--- config.mk ---
export PLATFORM = asap7
export DESIGN_NAME = difftest_step_batcher
export DESIGN_NICKNAME = d
export VERILOG_FILES = /design/src/rtl/difftest_step_batcher.sv
export SDC_FILE = /design/constraint.sdc
export NUM_CORES = 1
export LEC_CHECK = 0
export BUFFER_PORTS_ARGS = -buffer_cell BUFx2_ASAP7_75t_R
export CAP_MARGIN = 20
export CORE_MARGIN = 0.5
export CORE_UTILIZATION = 30
export CORNER = WC
export DETAILED_ROUTE_END_ITERATION = 12
export PLACE_DENSITY_LB_ADDON = 0.12
export REMOVE_ABC_BUFFERS = 1
export SLEW_MARGIN = 20
export SYNTH_ARGS = -nofsm -noshare
export SYNTH_HDL_FRONTEND = slang
export SYNTH_SLANG_ARGS = --single-unit
export TNS_END_PERCENT = 5
--- constraint.sdc ---
# times in ps, capacitances in fF
create_clock -name clock -period 1341 [get_ports clock]
set_input_delay 67.05 -clock clock [delete_from_list [all_inputs] [get_ports clock]]
set_output_delay 67.05 -clock clock [all_outputs]
set_load 10 [all_outputs]
--- src/rtl/difftest_step_batcher.sv ---
// Batches per-cycle progress ticks into single-cycle step pulses for the step controller.
// Emission is paced by a count threshold, an idle timeout or an explicit flush, and freezes on stop.
module difftest_step_batcher #(
  parameter int unsigned STEP_WIDTH      = 8,
  parameter int unsigned IN_WIDTH        = 4,
  parameter int unsigned ACC_WIDTH       = 16,
  parameter int unsigned BATCH_THRESHOLD = 64,
  parameter int unsigned TIMEOUT         = 31
) (
  input  logic                  clock,
  input  logic                  reset,
  input  logic                  tick_valid,
  input  logic [IN_WIDTH-1:0]   tick_count,
  input  logic                  flush,
  input  logic                  stop,
  output logic [STEP_WIDTH-1:0] step,
  output logic                  pending,
  output logic                  overflow,
  output logic [63:0]           emitted_total
);

  // Working width large enough for acc + tick without wrap and for the step ceiling.
  localparam int unsigned MaxW = (ACC_WIDTH > STEP_WIDTH) ?
                                 ((ACC_WIDTH > IN_WIDTH) ? ACC_WIDTH : IN_WIDTH) :
                                 ((STEP_WIDTH > IN_WIDTH) ? STEP_WIDTH : IN_WIDTH);
  localparam int unsigned WW = MaxW + 1;
  localparam int unsigned TW = (TIMEOUT > 0) ? $clog2(TIMEOUT + 1) : 1;

  localparam logic [WW-1:0] AccMax  = (WW'(1) << ACC_WIDTH) - WW'(1);
  localparam logic [WW-1:0] StepMax = (WW'(1) << STEP_WIDTH) - WW'(1);

  localparam logic [1:0] StIdle    = 2'd0;
  localparam logic [1:0] StAccum   = 2'd1;
  localparam logic [1:0] StStopped = 2'd2;

  logic [1:0]            state_q, state_d;
  logic [ACC_WIDTH-1:0]  acc_q, acc_d;
  logic [TW-1:0]         timer_q, timer_d;
  logic [STEP_WIDTH-1:0] step_q, step_d;
  logic                  overflow_q, overflow_d;
  logic [63:0]           emitted_total_q, emitted_total_d;

  logic [WW-1:0] add_w, sum_w, acc_next_w, amt_w;
  logic          sat_hit, stopped, emit;

  always_comb begin
    add_w      = tick_valid ? WW'(tick_count) : '0;
    sum_w      = WW'(acc_q) + add_w;
    sat_hit    = (sum_w > AccMax);
    acc_next_w = sat_hit ? AccMax : sum_w;
    amt_w      = (acc_next_w > StepMax) ? StepMax : acc_next_w;
    // stop overrides flush/threshold in the very cycle it is first seen
    stopped    = stop || (state_q == StStopped);
    emit       = !stopped && (acc_next_w != '0) &&
                 ((64'(acc_next_w) >= 64'(BATCH_THRESHOLD)) ||
                  (timer_q == TW'(TIMEOUT)) || flush);

    step_d          = '0;
    acc_d           = ACC_WIDTH'(acc_next_w);
    timer_d         = timer_q;
    overflow_d      = overflow_q | sat_hit;
    emitted_total_d = emitted_total_q;

    if (emit) begin
      step_d          = STEP_WIDTH'(amt_w);
      acc_d           = ACC_WIDTH'(acc_next_w - amt_w);
      timer_d         = '0;
      emitted_total_d = emitted_total_q + 64'(amt_w);
    end else if (state_q == StAccum) begin
      if (timer_q != TW'(TIMEOUT)) timer_d = timer_q + TW'(1);
    end else if (state_q == StIdle) begin
      timer_d = '0;
    end

    if (stopped) begin
      state_d = StStopped;
    end else if (acc_d != '0) begin
      state_d = StAccum;
    end else begin
      state_d = StIdle;
    end
  end

  always_ff @(posedge clock) begin
    if (reset) begin
      state_q         <= StIdle;
      acc_q           <= '0;
      timer_q         <= '0;
      step_q          <= '0;
      overflow_q      <= 1'b0;
      emitted_total_q <= '0;
    end else begin
      state_q         <= state_d;
      acc_q           <= acc_d;
      timer_q         <= timer_d;
      step_q          <= step_d;
      overflow_q      <= overflow_d;
      emitted_total_q <= emitted_total_d;
    end
  end

  assign step          = step_q;
  assign pending       = (acc_q != '0);
  assign overflow      = overflow_q;
  assign emitted_total = emitted_total_q;

endmodule

# Word-level counts from Yosys, hierarchy flattened
# Cells that the tools add are included.
[totals]
wordCells = 45
latch_bits = 0
ff_bits = 96
romBits = 0
output_inout_bits = 74
in_bits = 9
ramBits = 0
memories = 0
[op_classes]
bitwise = 2
n_addsub = 4
shift = 0
mul = 0
muxes = 9
n_div = 0
n_eq_ne = 5
n_reduce_logical = 15
n_lt_le_gt_ge = 3
[op_table]
columns = ["operator", "count"]
rows = [
  ["$add 64x17->64", 1],
  ["$mux 17", 2],
  ["$reduce_bool 16->1", 2],
  ["$add 16x4->17", 1],
  ["$ge 17x7->1 const B", 1],
  ["$gt 17x16->1 const B", 1],
  ["$gt 17x8->1 const B", 1],
  ["$reduce_bool 17->1", 1],
  ["$mux 16", 1],
  ["$sub 16x16->16", 1],
  ["$mux 5", 3],
  ["$reduce_or 2->1", 3],
  ["$add 5x1->5 const B", 1],
  ["$eq 5x5->1 const B", 1],
  ["$ne 5x5->1 const B", 1],
  ["$mux 4", 1],
  ["$logic_or 1x1->1", 3],
  ["$eq 2x1->1 const B", 1],
  ["$eq 2x2->1 const B", 1],
  ["$logic_and 1x1->1", 2],
  ["$logic_not 2->1", 1],
  ["$mux 2", 1],
  ["$ne 2x1->1 const B", 1],
  ["$reduce_and 2->1", 1],
  ["other kinds (5)", 5],
]

# Depth between registers and ports, before layout
# Gate-level depths: netlist (run 1).
[logic_depth]
depth_word = 12
mapped_depth = 23
ltp_nobuf = 18

# Least setup slack after synthesis (run 1)
# Ideal clock, no wire load.
[synth_path]
path_kind = "input-to-reg"
startpoint = "input port tick_valid"
endpoint = "register emitted_total_q[38] (netlist: emitted_total[38])"
path_slack_ps = 331.3
path_buffers = 5
setup_ps = 28.3
t_arrival_ps = 981.5
path_stages = 22
cell_sequence = "BUFx2 > AND3x1 > FAx1 > INVx1 > AND4x1 > AOI221x1 > BUFx3 > NOR3x1 > AO21x1 > OR4x1 > BUFx2 > OA21x2 > FAx1 > AND2x2 > MAJx2 > OR4x1 > AO21x1 > BUFx6f > BUFx3 > NOR2x1 > AND3x1 > OA21x2"
[synth_via]
elab_chain_len = 8
elab_cells_between_ends = 13
cone_classes = "add/sub (2); order compare (3); mux (3); reduce/logical (5)"
[synth_lines]
columns = ["item", "line_no", "rtl"]
rows = [
  ["start, declared", "12", "input logic tick_valid,"],
  ["$mux 4 (*)", "47", "add_w = tick_valid ? WW'(tick_count) : '0;"],
  ["$add 16x4->17 (*)", "48", "sum_w = WW'(acc_q) + add_w;"],
  ["$gt 17x16->1", "49", "sat_hit = (sum_w > AccMax);"],
  ["$mux 17 (*)", "50", "acc_next_w = sat_hit ? AccMax : sum_w;"],
  ["branches (longest 4 deep; another with $add 64x17->64)", "--", ""],
  ["end signal, assigned", "98", "emitted_total_q <= emitted_total_d;"],
  ["end, declared", "41", "logic [63:0] emitted_total_q, emitted_total_d;"],
]
# Every way passes the cells marked *.
# A chain may end at the register's enable or synchronous reset.

# Worst setup path in the final report (run 1)
[layout_path]
startpoint = "register acc_q[0]"
endpoint = "register emitted_total_q[26] (netlist: emitted_total[26])"
[layout_via]
elab_cells_between_ends = 12
cone_classes = "add/sub (2); order compare (3); mux (2); reduce/logical (5)"
[layout_rtl]
columns = ["item", "line_no", "rtl"]
rows = [
  ["start, declared", "37", "logic [ACC_WIDTH-1:0] acc_q, acc_d;"],
  ["start signal, assigned", "87", "acc_q <= '0;"],
  ["start signal, assigned", "94", "acc_q <= acc_d;"],
  ["$add 16x4->17 (*)", "48", ""],
  ["$gt 17x16->1", "49", ""],
  ["$mux 17 (*)", "50", ""],
  ["$gt 17x8->1", "51", "amt_w = (acc_next_w > StepMax) ? StepMax : acc_next_w;"],
  ["$mux 17 (*)", "51", ""],
  ["named net amt_w[1]", "43", "logic [WW-1:0] add_w, sum_w, acc_next_w, amt_w;"],
  ["$add 64x17->64 (*)", "68", "emitted_total_d = emitted_total_q + 64'(amt_w);"],
]
# Mark *: on every way through the listed nets, which the timed path passes. The rest lies on a longest branch.

==> results of run 1 <==
[report_power, final]
group          total, uW  internal, uW  switching [uW]
sequential          90.6          81.5            8.85
clock               50.0          23.7            26.3
combinational        217          97.2             119
[flip-flops by register name (all words and copies together), names as in the netlist]
signal,flops
acc_q,16
emitted_total,64
step,8
overflow,1
timer_q,5
state_q,2
[tightest hold or removal path, stage by stage]
cell and delay [ps]:
BUFx2_ASAP7_75t_R 24, AOI21x1_ASAP7_75t_R 19, NAND3x1_ASAP7_75t_R 26, INVx1_ASAP7_75t_R 14
[layout make-up]
cell class	count	area share
Sequential cell	96	0.277
Timing Repair Buffer	88	0.0637
Clock buffer	12	0.0185
Multi-Input combinational cell	522	0.550
Inverter	102	0.0443
Tap cell	128	0.0370
Clock inverter	4	0.00881
[layout by cell type, fill, tap and decap left out, drive strengths merged, types with 12 or more instances in the layout]
cell and count:
OR4 45, OR5 19, OA21 28, OR2 24, AND2 44, OA211 20
OAI21 29, XNOR2 38, AO21 22, DFFHQN 96, AOI21 12, INV 104
AND3 35, NOR2 41, OR3 76, BUF 100, NAND2 27
[per-layer routing]
metal | GRT usage | vias up | wire length (um)
M1 | - | 2759 | -
M2 | 0.180 | 3858 | 933
M3 | 0.173 | 296 | 1180
M4 | 0.0171 | 59 | 121
M5 | 0.0183 | 2 | 44
M6 | 0 | 2 | 0
M7 | 0 | - | 0
[cells by family after synthesis]
group | count (synthesis) | share of synthesized area
xor gates and xnor gates | 41 | 0.0721
adders and majority gates | 7 | 0.0116
buffers and inverters | 146 | 0.0879
DFF | 96 | 0.306
AOI/OAI and AO/OA | 143 | 0.185
and+or+nand+nor | 331 | 0.338
[metrics by stage]
stage	instance area (um^2)	total power, uW	worst slack [ps]	util	std cells
after floorplan	88.0	278	140	-	720
after global placement	98.2	312	193	0.327	936
after detailed placement	98.2	311	182	0.327	936
after CTS	101	360	176	0.336	952
after global routing	101	371	123	0.336	952
final	101	357	169	0.336	952
[worst min-delay path by stage]
stage | startpoint | to | cells past startpoint
floorplan | reset | emitted_total[15] | 1
global placement | timer_q[3] | timer_q[3] | 1
detailed placement | timer_q[3] | timer_q[3] | 1
CTS | stop | step[7] | 4
global route | stop | step[7] | 4
finish | stop | step[7] | 4
==> out/qor.tcl, run 1 <==
set qor(worst_setup_hold_path_clk_slew_ps) 47
set qor(ys_async_sr_fraction) 0
set qor(critical_path.reg2reg.endpoint) {emitted_total[26]}
set qor(ioPinCount) 83
set qor(syn_inst) 764
set qor(cp_num_cells) 19
set qor(hpwlAfterDp_mm) 1.71
set qor(timing.setup.critical_path_class) {flop to flop}
set qor(hold_buffers) 0
set qor(drive_gt1_frac) 0.329
set qor(critical_path.endpoint_type) {flop}
set qor(fmax_mhz) 853
set qor(std_cell_rows) 64
set qor(syn-cell-area_um2) 91.6
set qor(initial_core_util) 0.305
set qor(power_density_nw_per_um2) 3540
set qor(post-cts-setup-buffer-count) 0
set qor(power.leakage_uw) 1.27
set qor(pin_count_of_the_biggest_net_entering_global_routing) 34
set qor(total_count_of_hold_check_failures_in_the_final_report) 0
set qor(max-slew-margin-rel) 0.348
set qor(yosys.cell_count.top_type) {INVx1_ASAP7_75t_R}
set qor(final_worst_path_cycle_share) 0.874
set qor(startpoint) {acc_q[0]}
set qor(final.hold.worst_slack_ps) 24.6
set qor(design.core.area_um2) 300
set qor(clkLatencyLatePin_ps) 101
set qor(clock_skew_ps) 8.64
set qor(global_route_wire_length_before_repair_mm) 3.46
set qor(post_cts_resize_count) 0
set qor(antenna-diode-count) 0
set qor(grt_usage) 0.0806
set qor(regToRegStartpoint) {acc_q[0]}
set qor(yosys_warnings) 1
set qor(crit_path_cell_trace) {INVx1 -> AND3x1 -> FAx1 -> INVx1 -> AND4x1 -> AOI221x1 -> OR3x1 -> BUFx3 -> AND2x2 -> NAND2x1 -> FAx1 -> AND2x2 -> MAJx2 -> OR4x1 -> AO21x2 -> BUFx2 -> NOR2x1 -> XNOR2x2 -> AND2x2}
set qor(drc) 0
set qor(data_required_time_at_the_worst_endpoint_ps) 1420
set qor(setup_repair_after_global_routing_missed_its_margin) {false}
set qor(design.die.area_um2) 341
set qor(first_pass_iters) 4
set qor(antenna_violating_nets_post_route) 0
set qor(area_grow_syn2layout_pct) 10.2
set qor(critPathMaxFanout) 24
set qor(num-nets-final) 830
set qor(finalMaxSlewViolations) 0
set qor(post_synth_main_area_contributors) {DFFHQNx1_ASAP7_75t_R (31%), OR3x1_ASAP7_75t_R (7.3%), XNOR2x2_ASAP7_75t_R (6.3%), OR4x1_ASAP7_75t_R (5.0%), INVx1_ASAP7_75t_R (4.9%)}
set qor(portBuffers) 82
set qor(cts.htree.levels) 3
set qor(final_period_minus_worst_setup_slack_ps) 1172
set qor(finalWirelength_mm) 2.28
set qor(gr-total-overflow) 0
set qor(cts-root-to-sink-buffers) 2
set qor(seqCellArea_um2) 28.0
set qor(multi_input_gate_area_in_the_final_layout_um2) 55.5
set qor(tns_ps) 0
set qor(synth_area_per_cell_um2) 0.120
set qor(die_w_um) 18.5
set qor(ir_drop_v) 0.000969
set qor(synth_top_flop_cell) {DFFHQNx1_ASAP7_75t_R}
set qor(timing.final.setup_violations) 0
set qor(clock_sink_count) 96
set qor(worst_setup_path_start_kind) {flop}
set qor(die-height_um) 18.5
set qor(status) {completed}
set qor(critPathBufInv) 4
set qor(worst_r2r_path_depth) 19
set qor(clock_tree_from_tritoncts) {built}
set qor(critPathTopFamily) {simple AND/OR/NAND/NOR gates}
set qor(critPathSlowestCell) {OR3x1_ASAP7_75t_R}
set qor(cts_buffers) 9
set qor(timing.max_cap.violations) 0
set qor(dr.first_iter.drc_count) 147
set qor(post_drt_wl_per_cell_um) 2.39
set qor(ys_seq_area_frac) 0.306
set qor(netlist_top_cells_count) {INVx1_ASAP7_75t_R (102), DFFHQNx1_ASAP7_75t_R (96), OR3x1_ASAP7_75t_R (76)}
set qor(grt_pass1_vias) 6318
set qor(gp_congestion) 0.541
set qor(worstPathArrival_ps) 1251
set qor(synth-seq-cells) 96
set qor(clock-root-buffer) {BUFx4_ASAP7_75t_R}
set qor(crit_path_max_incr_delay_ps) 117
set qor(drt-vias-per-instance) 7.33
set qor(worstSetupEndpoint) {emitted_total[26]}
set qor(num_vias) 6976
set qor(hold_class) {primary input to flop}
set qor(post-synth-top-area-fraction) 0.306
set qor(worstMarginPinSlew_ps) 209
set qor(number_of_distinct_library_cells_after_synthesis) 39
set qor(total_of_fill_cells_in_the_finished_design) 1487
set qor(worst_path_most_repeated_cell) {AND2x2_ASAP7_75t_R}
set qor(post-synth-top-area-cell) {DFFHQNx1_ASAP7_75t_R}
set qor(reg2reg_setup_slack_ps) 169
No activity file was read; power rests on OpenSTA's default activity.
==> run 2, diff against run 1 <==
CORE_UTILIZATION = 55   (was 30)
==> out/qor.tcl, run 2 (same netlist as run 1, synthesis figures left out) <==
set qor(status) {completed}
set qor(ir_drop_v) 0.00143 ;# +48%
set qor(initial_core_util) 0.562 ;# +0.257
set qor(cts_buffers) 9 ;# unchanged
set qor(post-cts-setup-buffer-count) 0 ;# unchanged
set qor(setup_repair_after_global_routing_missed_its_margin) {false}
set qor(clock_skew_ps) 8.08 ;# -0.553 ps
set qor(antenna-diode-count) 0 ;# unchanged
set qor(crit_path_cell_trace) {INVx1 -> AND3x1 -> FAx1 -> INVx1 -> AND4x1 -> AOI221x1 -> BUFx2 -> OR3x1 -> BUFx2 -> AND2x2 -> NAND2x1 -> FAx1 -> AND2x2 -> MAJx2 -> OR4x1 -> AO21x2 -> BUFx3 -> OR3x1 -> XNOR2x1 -> NOR2x1}
set qor(total_count_of_hold_check_failures_in_the_final_report) 0 ;# unchanged
set qor(portBuffers) 82 ;# unchanged
set qor(internal_power_uw) 202 ;# about the same
set qor(power.leakage_uw) 1.28 ;# +0.41%
set qor(critPathSlowestCell) {AO21x2_ASAP7_75t_R}
set qor(timing.hold.worst.start) {stop}
set qor(std_cell_rows) 47 ;# -27%
set qor(power_density_nw_per_um2) 3550 ;# +0.39%
set qor(timing.setup.critical_path_class) {flop to flop}
set qor(clock-root-buffer) {BUFx4_ASAP7_75t_R}
set qor(antenna_violating_nets_post_route) 0 ;# unchanged
set qor(worst_setup_path_start_kind) {flop}
set qor(drc) 0 ;# unchanged
set qor(p_sw_frac) 0.425 ;# -0.00464
set qor(m3_wirelength_um) 911 ;# -23%
set qor(clkLatencyLatePin_ps) 97 ;# -4 ps
set qor(pin_count_of_the_biggest_net_entering_global_routing) 47 ;# +38%
set qor(grt_pass1_vias) 6406 ;# +1.4%
set qor(final_period_minus_worst_setup_slack_ps) 1170 ;# -2.32 ps
set qor(max-slew-margin-rel) 0.268 ;# -0.0799
set qor(cts.htree.levels) 3 ;# unchanged
set qor(drt-vias-per-instance) 7.84 ;# +7.0%
set qor(gp_congestion) 0.590 ;# +9.1%
set qor(num-nets-final) 831 ;# +0.12%
set qor(final_cell_mix) {INVx1_ASAP7_75t_R (101), DFFHQNx1_ASAP7_75t_R (96), BUFx2_ASAP7_75t_R (88)}
set qor(finalMaxSlewViolations) 0 ;# unchanged
set qor(crit_path_max_incr_delay_ps) 93 ;# -24 ps
set qor(cts-root-to-sink-buffers) 2 ;# unchanged
set qor(layout.cells.most_common) {INVx1_ASAP7_75t_R}
set qor(finalWirelength_mm) 2.00 ;# -12%
set qor(tns_ps) 0 ;# unchanged
set qor(critPathTopFamily) {simple AND/OR/NAND/NOR gates}
set qor(global_route_wire_length_before_repair_mm) 3.14 ;# -9.3%
set qor(hold_class) {primary input to flop}
set qor(data_required_time_at_the_worst_endpoint_ps) 1415 ;# -5 ps
set qor(critPathMaxFanout) 23 ;# -4.2%
set qor(area_grow_syn2layout_pct) 8.93
set qor(clkPwrFrac) 0.132 ;# -0.008
set qor(drive_gt1_frac) 0.330 ;# +0.000813
set qor(dr.first_iter.drc_count) 197 ;# +34%
set qor(post_drt_wl_per_cell_um) 2.18 ;# -8.8%
set qor(detailedPlace.worstSlack_ps) 189 ;# +6.08 ps
set qor(critical_path.endpoint_type) {flop}
set qor(critPathBufInv) 5 ;# +1
set qor(design.die.area_um2) 193 ;# -43%
set qor(first_pass_iters) 4 ;# unchanged
set qor(clock_sink_count) 96 ;# unchanged
set qor(die_w_um) 13.9 ;# -25%
set qor(multi_input_gate_area_in_the_final_layout_um2) 55.5 ;# unchanged
set qor(switchingPower_uw) 151 ;# -1.9%
set qor(design.core.area_um2) 163 ;# -46%
set qor(wl_m2_um) 805 ;# -14%
set qor(combinational_group_share_of_total_power) 0.613 ;# +0.006
set qor(worstPathArrival_ps) 1244 ;# -7 ps
set qor(largest_register_ffs) 64 ;# unchanged
set qor(finalWorstSetupSlack_ps) 171 ;# +2.32 ps
set qor(hpwlAfterDp_mm) 1.50 ;# -12%
set qor(worstMarginPinSlew_ps) 234 ;# +25.6 ps
set qor(final_worst_path_cycle_share) 0.872 ;# -0.00173
set qor(ioPinCount) 83 ;# unchanged
set qor(gr-total-overflow) 0 ;# unchanged
set qor(die-height_um) 13.9 ;# -25%
set qor(grt_usage) 0.125 ;# +0.0443
set qor(total_of_fill_cells_in_the_finished_design) 867 ;# -42%
set qor(wl_m4_um) 223 ;# +84%
set qor(regToRegStartpoint) {acc_q[0]}
set qor(seqCellArea_um2) 28.0 ;# unchanged
set qor(fmax_mhz) 855 ;# +0.20%
set qor(num_vias) 7204 ;# +3.3%
set qor(timing.final.setup_violations) 0 ;# unchanged
set qor(clock_tree_from_tritoncts) {built}
set qor(hold_buffers) 0 ;# unchanged
set qor(timing.max_cap.violations) 0 ;# unchanged
set qor(post_cts_resize_count) 0 ;# unchanged
set qor(worst_setup_hold_path_clk_slew_ps) 44 ;# -3 ps
set qor(startpoint) {acc_q[0]}
set qor(pwr-share-seq) 0.255 ;# +0.002
-- run 2: cell types whose count changed in the layout (fill, tap and decap cells not counted) --
cell                      delta
INVx5_ASAP7_75t_R            +1
BUFx10_ASAP7_75t_R           +2
CKINVDCx6p67_ASAP7_75t_R     -2
BUFx4f_ASAP7_75t_R           +1
INVx6_ASAP7_75t_R            -1
-- run 2: per-layer routing --
layer	part of all wire	global-route usage
M7	0	0
M6	0	0
M5	0.031	0.0383
M4	0.11	0.0318
M3	0.45	0.228
M2	0.40	0.313
-- run 2: per-stage QoR --
stage	cells	hold slack, ps	area [um^2]	util	power [uW]
after floorplan	720	58.4	88.0	-	278
after global placement	901	86.1	97.1	0.595	306
after detailed placement	901	86.6	97.1	0.595	308
after CTS	917	18.8	99.3	0.609	352
after global routing	919	18.3	99.8	0.612	365
final	919	22.5	99.8	0.612	355
-- run 2: cell type report --
class | count | area share
flip-flops and latches | 96 | 0.281
clock inverters | 2 | 0.00175
clock buffers | 14 | 0.0206
multi-input cells | 522 | 0.557
well taps | 94 | 0.0275
repair buffers | 89 | 0.0678
inverters | 102 | 0.0449
-- run 2: power groups by stage --
| stage | clock (uW) | combinational (uW) | sequential [uW] |
|---|---|---|---|
| 4_1_cts | 47.0 | 215 | 90.5 |
| 2_1_floorplan | 0 | 186 | 92.0 |
| 3_3_place_gp | 0 | 213 | 93.3 |
| 3_5_place_dp | 0 | 214 | 93.6 |
| 5_1_grt | 49.0 | 225 | 91.3 |
| 6_report | 46.8 | 217 | 90.5 |
-- run 2: final timing paths --
kind | slack [ps] | cells after the start | to
worst max-delay path | 171 | 20 | emitted_total[10]
worst min-delay path | 22 | 4 | step[7]
worst max register to register | 171 | 20 | emitted_total[10]
worst min register to register | 89 | 1 | timer_q[3]
-- run 2: tightest hold or removal path, delay by kind of cell --
| kind | cells | cell delay (ps) |
|---|---|---|
| buffers and inverters | 2 | 36 |
| AOI/OAI and AO/OA | 1 | 20 |
| and+or+nand+nor | 1 | 24 |
==> run 3, diff against run 2 <==
CORE_ASPECT_RATIO = 1.5   (was default)
PLACE_DENSITY_LB_ADDON = 0.25   (was 0.12)
==> out/qor.tcl, run 3 (same netlist as run 1, synthesis figures left out) <==
set qor(cts.htree.levels) 3 ;# unchanged
set qor(global_route_wire_length_before_repair_mm) 3.20 ;# +2.0%
set qor(final_period_minus_worst_setup_slack_ps) 1225 ;# +55.1 ps
set qor(status) {completed}
set qor(worst_setup_path_start_kind) {flop}
set qor(pin_count_of_the_biggest_net_entering_global_routing) 33 ;# -30%
set qor(total_count_of_hold_check_failures_in_the_final_report) 0 ;# unchanged
set qor(antenna-diode-count) 0 ;# unchanged
set qor(gr-total-overflow) 0 ;# unchanged
set qor(seqCellArea_um2) 28.0 ;# unchanged
set qor(first_pass_iters) 4 ;# unchanged
set qor(power.leakage_uw) 1.27 ;# -0.90%
set qor(finalWirelength_mm) 2.06 ;# +2.8%
set qor(die-height_um) 16.8 ;# +21%
set qor(std_cell_rows) 58 ;# +23%
set qor(tns_ps) 0 ;# unchanged
set qor(num_vias) 7142 ;# -0.86%
set qor(portBuffers) 82 ;# unchanged
set qor(worstPathArrival_ps) 1305 ;# +61 ps
set qor(post_drt_wl_per_cell_um) 2.20 ;# +0.71%
set qor(drt-vias-per-instance) 7.61 ;# -2.9%
set qor(ir_drop_v) 0.00143 ;# about the same
set qor(area_grow_syn2layout_pct) 9.27
set qor(timing.setup.critical_path_class) {flop to flop}
set qor(design.core.area_um2) 164 ;# +0.59%
set qor(worst_path_most_repeated_cell) {OR4x1_ASAP7_75t_R}
set qor(regToRegStartpoint) {acc_q[0]}
set qor(timing.hold.worst.start) {stop}
set qor(crit_path_max_incr_delay_ps) 112 ;# +19 ps
set qor(hpwlAfterDp_mm) 1.61 ;# +7.3%
set qor(multi_input_gate_area_in_the_final_layout_um2) 55.5 ;# unchanged
set qor(largest_register_ffs) 64 ;# unchanged
set qor(p_sw_frac) 0.428 ;# +0.00244
set qor(finalMaxSlewViolations) 0 ;# unchanged
set qor(clock_sink_count) 96 ;# unchanged
set qor(design.die.area_um2) 194 ;# +0.27%
set qor(dr.first_iter.drc_count) 164 ;# -17%
set qor(clkPwrFrac) 0.131 ;# about the same
set qor(grt_pass1_vias) 6777 ;# +5.8%
set qor(cts-root-to-sink-buffers) 2 ;# unchanged
set qor(totalPowerFinal_uw) 352 ;# -0.58%
set qor(post_cts_resize_count) 0 ;# unchanged
set qor(internal_power_uw) 200 ;# -1.0%
set qor(reg2reg_setup_slack_ps) 116 ;# -55 ps
set qor(cts_buffers) 9 ;# unchanged
set qor(num-nets-final) 828 ;# -0.36%
set qor(final_worst_path_cycle_share) 0.913 ;# +0.0411
set qor(worstMarginPinSlew_ps) 230 ;# -3.85 ps
set qor(worst_hold_stages) 4 ;# unchanged
set qor(final.hold.worst_slack_ps) 24.6 ;# +2.11 ps
set qor(combinational_group_share_of_total_power) 0.611 ;# -0.002
set qor(timing.max_cap.violations) 0 ;# unchanged
set qor(hold_end) {step[7]}
set qor(fmax_mhz) 817 ;# -4.5%
set qor(hold_buffers) 0 ;# unchanged
set qor(critPathSlowestCell) {OR4x1_ASAP7_75t_R}
set qor(worst_setup_hold_path_clk_slew_ps) 43 ;# about the same
set qor(clock-root-buffer) {BUFx4_ASAP7_75t_R}
set qor(critical_path.endpoint_type) {flop}
set qor(crit_path_cell_trace) {INVx1 -> AND3x1 -> FAx1 -> INVx1 -> AND4x1 -> AOI221x1 -> OR4x1 -> NAND2x1 -> OR4x1 -> OA21x2 -> FAx1 -> AND2x2 -> MAJx2 -> OR4x1 -> AO21x2 -> BUFx2 -> OR3x1 -> XNOR2x2 -> AND2x2}
set qor(clock_tree_from_tritoncts) {built}
set qor(post-cts-setup-buffer-count) 0 ;# unchanged
set qor(drc) 0 ;# unchanged
set qor(initial_core_util) 0.558 ;# -0.00329
set qor(switchingPower_uw) 151 ;# about the same
set qor(power_density_nw_per_um2) 3520 ;# -0.88%
set qor(drive_gt1_frac) 0.327 ;# -0.00245
set qor(antenna_violating_nets_post_route) 0 ;# unchanged
set qor(hold_class) {primary input to flop}
set qor(critical_path.reg2reg.endpoint) {emitted_total[30]}
set qor(total_of_fill_cells_in_the_finished_design) 894 ;# +3.1%
set qor(setup_repair_after_global_routing_missed_its_margin) {false}
set qor(layout.cells.most_common) {INVx1_ASAP7_75t_R}
set qor(die_w_um) 11.5 ;# -17%
set qor(gp_congestion) 0.569 ;# -3.6%
set qor(critPathMaxFanout) 27 ;# +17%
set qor(ioPinCount) 83 ;# unchanged
set qor(timing.final.setup_violations) 0 ;# unchanged
set qor(data_required_time_at_the_worst_endpoint_ps) 1421 ;# +6 ps
set qor(grt_usage) 0.128 ;# +0.00307
set qor(clkLatencyLatePin_ps) 99 ;# +2 ps
set qor(pwr-share-seq) 0.257 ;# +0.002
set qor(clock_skew_ps) 8.07 ;# -0.0140 ps
set qor(max-slew-margin-rel) 0.280 ;# +0.0120
set qor(final_cell_mix) {INVx1_ASAP7_75t_R (101), DFFHQNx1_ASAP7_75t_R (96), BUFx2_ASAP7_75t_R (86)}
set qor(worst_r2r_path_depth) 19 ;# -5.0%
==> run 3: cell count changes in the layout (fill, tap and decap cells not counted), sizes merged <==
cell | previous run | this run
BUF | 103 | 99
CKINVDC | 0 | 1
==> run 3: metrics by stage <==
step	utilization	setup slack (ps)	area (um^2)	instances
after detailed placement	0.595	121	97.7	922
after global placement	0.595	142	97.7	922
after global routing	0.610	72.3	100	938
final	0.610	116	100	938
after CTS	0.610	127	100	938
after floorplan	-	140	88.0	720
==> run 3: how the worst max path moves through the flow <==
stage                              endpoint        from  depth (start not counted)  slack [ps]
after floorplan           emitted_total[52]    acc_q[0]                         18         140
after global routing      emitted_total[50]    acc_q[0]                         19          72
after CTS                 emitted_total[34]    acc_q[0]                         19         127
final                     emitted_total[30]    acc_q[0]                         19         116
after detailed placement  emitted_total[34]  tick_valid                         19         121
after global placement    emitted_total[34]  tick_valid                         19         142
==> run 3: power groups by stage <==
stage	Combinational (uW)	Clock, uW	Sequential [uW]
6_report	216	46.3	90.7
5_1_grt	222	48.7	91.2
4_1_cts	214	46.6	90.6
3_5_place_dp	213	0	93.6
3_3_place_gp	212	0	93.5
2_1_floorplan	186	0	92.0
==> run 3: layout make-up <==
type / instances / share of cell area
multi-input combinational: 522 / 0.555
clock inverter: 3 / 0.00510
timing repair buffer: 86 / 0.0627
tap: 116 / 0.0338
inverter: 102 / 0.0447
sequential: 96 / 0.280
clock buffer: 13 / 0.0188
==> run 3: layer usage <==
| layer | share of wire | global-route usage | up-vias | routed length, um |
|---|---|---|---|---|
| M5 | 0.037 | 0.0433 | 0 | 76 |
| M2 | 0.30 | 0.231 | 3848 | 619 |
| M3 | 0.59 | 0.313 | 455 | 1210 |
| M1 | - | - | 2756 | - |
| M6 | 0 | 0 | 0 | 0 |
| M7 | 0 | 0 | - | 0 |
| M4 | 0.073 | 0.0232 | 83 | 151 |
==> run 3: worst max-delay path, delay by kind of cell, from the launching register on <==
| family | cells | cell delay (ps) |
|---|---|---|
| buffers and inverters | 3 | 144 |
| XOR/XNOR | 1 | 44 |
| AND/OR/NAND/NOR | 9 | 535 |
| flip-flops | 1 | 88 |
| adder cells (fa/ha/maj) | 3 | 132 |
| AO/OA/AOI/OAI | 3 | 247 |
